==> config.mk <==
export PLATFORM = asap7
export DESIGN_NAME = value_history
export DESIGN_NICKNAME = d
export VERILOG_FILES = /design/src/rtl/value_history.sv
export SDC_FILE = /design/constraint.sdc
export NUM_CORES = 1
export LEC_CHECK = 0
export CAP_MARGIN = 20
export CORE_MARGIN = 1
export CORE_UTILIZATION = 45
export CORNER = WC
export CTS_CLUSTER_SIZE = 12
export DETAILED_ROUTE_END_ITERATION = 10
export DONT_BUFFER_PORTS = 1
export SYNTH_ARGS = -nofsm -noshare
export SYNTH_HDL_FRONTEND = slang
export SYNTH_SLANG_ARGS = --single-unit
==> constraint.sdc <==
# times in ps, capacitances in fF
create_clock -name i_clk -period 710 [get_ports i_clk]
set_input_delay 106.5 -clock i_clk [delete_from_list [all_inputs] [get_ports i_clk]]
set_output_delay 106.5 -clock i_clk [all_outputs]
set_load 10 [all_outputs]
==> src/rtl/value_history.sv <==
// -----------------------------------------------------------------------------
// value_history
//
// History buffer for the random-number lab datapath. It keeps the last DEPTH
// accepted values for the HEX displays. entry[0] is the newest value. A browse
// cursor steps through older entries using debounced key pulses.
//
// Parameters:
//   WIDTH  bit width of each stored value
//   DEPTH  number of history entries (2..64)
//
// Ports:
//   i_clk           system clock
//   i_rst_n         asynchronous active-low reset
//   i_clear         synchronous clear of the whole history
//   i_push          capture i_data as the newest entry
//   i_data          value to record
//   i_browse_older  move the cursor one entry older
//   i_browse_newer  move the cursor one entry newer
//   o_latest        entry[0]
//   o_prev          entry[1]
//   o_browse_data   entry[cursor], a combinational mux
//   o_browse_idx    cursor position, 0 = newest
//   o_count         number of valid entries, 0..DEPTH
//   o_full          high when o_count == DEPTH
//
// Build option:
//   VALUE_HISTORY_DEDUP_EN  when defined, a push is rejected if it repeats the
//                           newest stored value and history is not empty.
// -----------------------------------------------------------------------------
module value_history #(
    parameter int WIDTH = 4,
    parameter int DEPTH = 8
) (
    input  logic                       i_clk,
    input  logic                       i_rst_n,
    input  logic                       i_clear,
    input  logic                       i_push,
    input  logic [WIDTH-1:0]           i_data,
    input  logic                       i_browse_older,
    input  logic                       i_browse_newer,
    output logic [WIDTH-1:0]           o_latest,
    output logic [WIDTH-1:0]           o_prev,
    output logic [WIDTH-1:0]           o_browse_data,
    output logic [$clog2(DEPTH)-1:0]   o_browse_idx,
    output logic [$clog2(DEPTH+1)-1:0] o_count,
    output logic                       o_full
);

    localparam int IDX_W = $clog2(DEPTH);
    localparam int CNT_W = $clog2(DEPTH + 1);

    logic [WIDTH-1:0] entry_q [DEPTH];
    logic [IDX_W-1:0] cursor_q;
    logic [CNT_W-1:0] count_q;
    logic             full_q;

    logic push_ok;
    logic can_older;
    logic can_newer;

`ifdef VALUE_HISTORY_DEDUP_EN
    // A repeat of the newest value is ignored, but an empty history always
    // accepts its first value.
    assign push_ok = i_push && ((count_q == '0) || (i_data != entry_q[0]));
`else
    assign push_ok = i_push;
`endif

    // The cursor may advance only while it stays below the last valid entry.
    // When the history is empty this is never true, so the cursor stays at 0.
    assign can_older = (CNT_W'(cursor_q) + CNT_W'(1)) < count_q;
    assign can_newer = (cursor_q != '0);

    // NOTE: the storage is a register array and not a RAM. The reset loop
    // below is intentional. Entries past o_count must read 0 without masking
    // logic, and a RAM macro could not clear every entry in one cycle.
    always_ff @(posedge i_clk or negedge i_rst_n) begin
        if (!i_rst_n) begin
            for (int k = 0; k < DEPTH; k++) entry_q[k] <= '0;
            cursor_q <= '0;
            count_q  <= '0;
            full_q   <= 1'b0;
        end else if (i_clear) begin
            // A push in the same cycle is dropped on purpose.
            for (int k = 0; k < DEPTH; k++) entry_q[k] <= '0;
            cursor_q <= '0;
            count_q  <= '0;
            full_q   <= 1'b0;
        end else if (push_ok) begin
            // NOTE: non-blocking assignments make every stage read its
            // neighbour's old value, so the loop order does not matter.
            for (int k = DEPTH - 1; k > 0; k--) entry_q[k] <= entry_q[k-1];
            entry_q[0] <= i_data;
            if (count_q != CNT_W'(DEPTH)) count_q <= count_q + CNT_W'(1);
            full_q   <= (count_q >= CNT_W'(DEPTH - 1));
            cursor_q <= '0;
        end else if (i_browse_older && !i_browse_newer && can_older) begin
            cursor_q <= cursor_q + IDX_W'(1);
        end else if (i_browse_newer && !i_browse_older && can_newer) begin
            cursor_q <= cursor_q - IDX_W'(1);
        end
    end

    assign o_latest      = entry_q[0];
    assign o_prev        = entry_q[1];
    assign o_browse_data = entry_q[cursor_q];
    assign o_browse_idx  = cursor_q;
    assign o_count       = count_q;
    assign o_full        = full_q;

endmodule
==> run metrics <==
Placed Cells between 300 and 400; vias in the first global route approximately 2000; Syn Inst Count 285; DRC violations left 0; post-synthesis sequential area ratio 40.7%; Worst EP required between 600 and 700 ps; Final Cycle Share a little over nine tenths; MaxCap Viol Count 0; first-pass GRT wire length between 1000 and 1500 um; share of cells above drive strength 1 approximately 29%; Worst VDD drop 0.830 mV; Die Width 11.1 um; post-route insts no fill approximately 350; Remaining Overflow, GRT 0; fin. max-slew vios 0; clk_skew roughly 8 ps; Setup crit start kind flip-flop; row count 33; ranking of synthesized cells by area DFFASRHQNx1 (41%), OA211x2 (14%), NAND2x1 (11%); critical path class reg -> out; worst-path cell chain INVx1 > OA211x2 > OR3x1 > OA21x2; DRT Pass-1 Iters 4; die area roughly 120 sq um; Yosys top cell by area DFFASRHQNx1; syn avg cell area approximately 0.13 sq um; port bufs 0; Die Span Y approximately 11 um; mapped cell area between 30 and 40 sq um; Reg2Reg Depth 6; RePlAce Congestion roughly 0.51; Final setup viols 0; cts bufs inserted 5; CP Capture Type output pin; worst skew pair latency just under 80 ps; clock slew at reported path FFs 55 ps; setup tns final 0 ps; status complete, no violations; GRT Total Usage under 10%; drt wl/cell around 1.9 um; largest net degree at the start of global routing 48; Iter 0 DRT Violations 46; Synth-to-Final Area Change 1.37%; LEAKAGE ~340 nW; commonest cells in the netlist BUFx2 (53), NAND2x1 (47), OA211x2 (45); RSZ-0062 raised after global routing false; Yosys top cell area share between 40% and 50%; Final HPWL DP approximately 430 um; Yosys cell types 27; antenna cell count 0; vias 2316; Routed WL between 600 and 700 um; core box area 80.4 sq um; most frequent cell after synthesis BUFx2; I/O pin cnt 30; final hold slack approximately 18 ps; fin crit period about 670 ps; Max Fclk around 1500 MHz; H-tree levels 2; Filler cells around 450; CP max stage delay roughly 150 ps; # Post-CTS Setup Buffers 0; #FFs+latches synth 40; routed vias/inst 6.67; worst slew pin tran between 200 and 250 ps; HP Class in -> async; Hold Fails Final Rpt 0; Initial Util about 46%; Critical Path AT approximately 560 ps; crit path max-delay cell type DFFASRHQNx1; DRT antenna net count 0; fin nets 291; Max-slew headroom a little over a quarter; CTS Hold Bufs 1; Sink Count 40; maximum clock path buffer count 2; Synth Warn # 1; post-route core utilization 47.0%; clk root buf BUFx2; PwrDens approximately 2300 nW/um^2; CTS tree done; asr flop ratio synth 100%; Synth Flop Type DFFASRHQNx1; crit-path max FO 10
-- sequential cells by signal, summed over array words and instances (netlist names) --
register,flops
entry_q,24
o_browse_idx,3
o_count,4
o_full,1
o_latest,4
o_prev,4
-- kinds of logic (layout without fill, tap and decap cells) --
group,Yosys count,after routing,share of synthesized area (%)
compound gates,72,72,22.9
simple gates,78,78,18.9
buf+inv,91,48,16.0
xor+xnor,3,3,1.37
other cells,1,40,0.117
flops,40,40,40.7
-- metal layers --
| metal | global-route usage, % | vias to the layer above | routed length (um) |
|---|---|---|---|
| M7 | 0 | - | 0 |
| M6 | 0 | 0 | 0 |
| M5 | 2.05 | 0 | 27 |
| M4 | 2.10 | 30 | 49 |
| M3 | 12.9 | 108 | 316 |
| M2 | 15.4 | 1328 | 257 |
| M1 | - | 850 | - |
-- through the flow --
| step | total power [mW] | worst slack (ps) | instance area, sq um |
|---|---|---|---|
| detailed placement | 0.0612 | 140 | 36.9 |
| global route | 0.0921 | 25.1 | 37.7 |
| global placement | 0.0612 | 144 | 36.9 |
| CTS | 0.0893 | 42.2 | 37.7 |
| floorplan | 0.0643 | 213 | 38.9 |
| finish | 0.0887 | 43.4 | 37.7 |
-- layout by cell type, fill, tap and decap left out, drive strengths merged --
master,n
OR3,8
OA21,7
XNOR2,3
TIEHI,40
OR2,2
INV,35
NAND2,47
OA211,45
AND3,7
DFFASRHQN,40
OR4,1
AND2,3
OA31,4
BUF,13
AOI211,3
AO21,12
AOI21,1
NOR2,10
-- worst paths after layout --
kind | from | to | slack [ps]
worst max-delay path | o_browse_idx[1] | o_browse_data[0] | 43
worst min-delay path | i_rst_n | o_latest[0] | 18
worst max register to register | o_browse_idx[0] | o_browse_idx[0] | 200
worst min register to register | o_full | o_full | 89
max in group asynchronous | i_rst_n | entry_q[18] | 647
min in group i_clk | i_clear | o_full | 27
-- layout make-up --
cell class                 instances  area, sq um  share of cell area, %
timing repair buffer               6        0.510                   1.35
tap                               66         1.92                   5.10
tie                               40         1.75                   4.63
sequential                        40         15.2                   40.2
multi-input combinational        153         16.1                   42.6
inverter                          35         1.68                   4.44
clock buffer                       7        0.642                   1.70
-- where the power goes --
part | internal [mW] | switching, mW | total (mW) | leakage, nW
Sequential | 0.0373 | 0.00278 | 0.0402 | 81.0
Combinational | 0.00747 | 0.0134 | 0.0212 | 249
Clock | 0.0113 | 0.0160 | 0.0273 | 9.90
-- critical path, delay by kind of cell, from the launching register on --
kind	cells	cell delay [ps]
AO/OA/AOI/OAI	2	162
flip-flops	1	147
buffers and inverters	1	123
AND/OR/NAND/NOR	1	47
No activity file was read; power rests on OpenSTA's default activity.
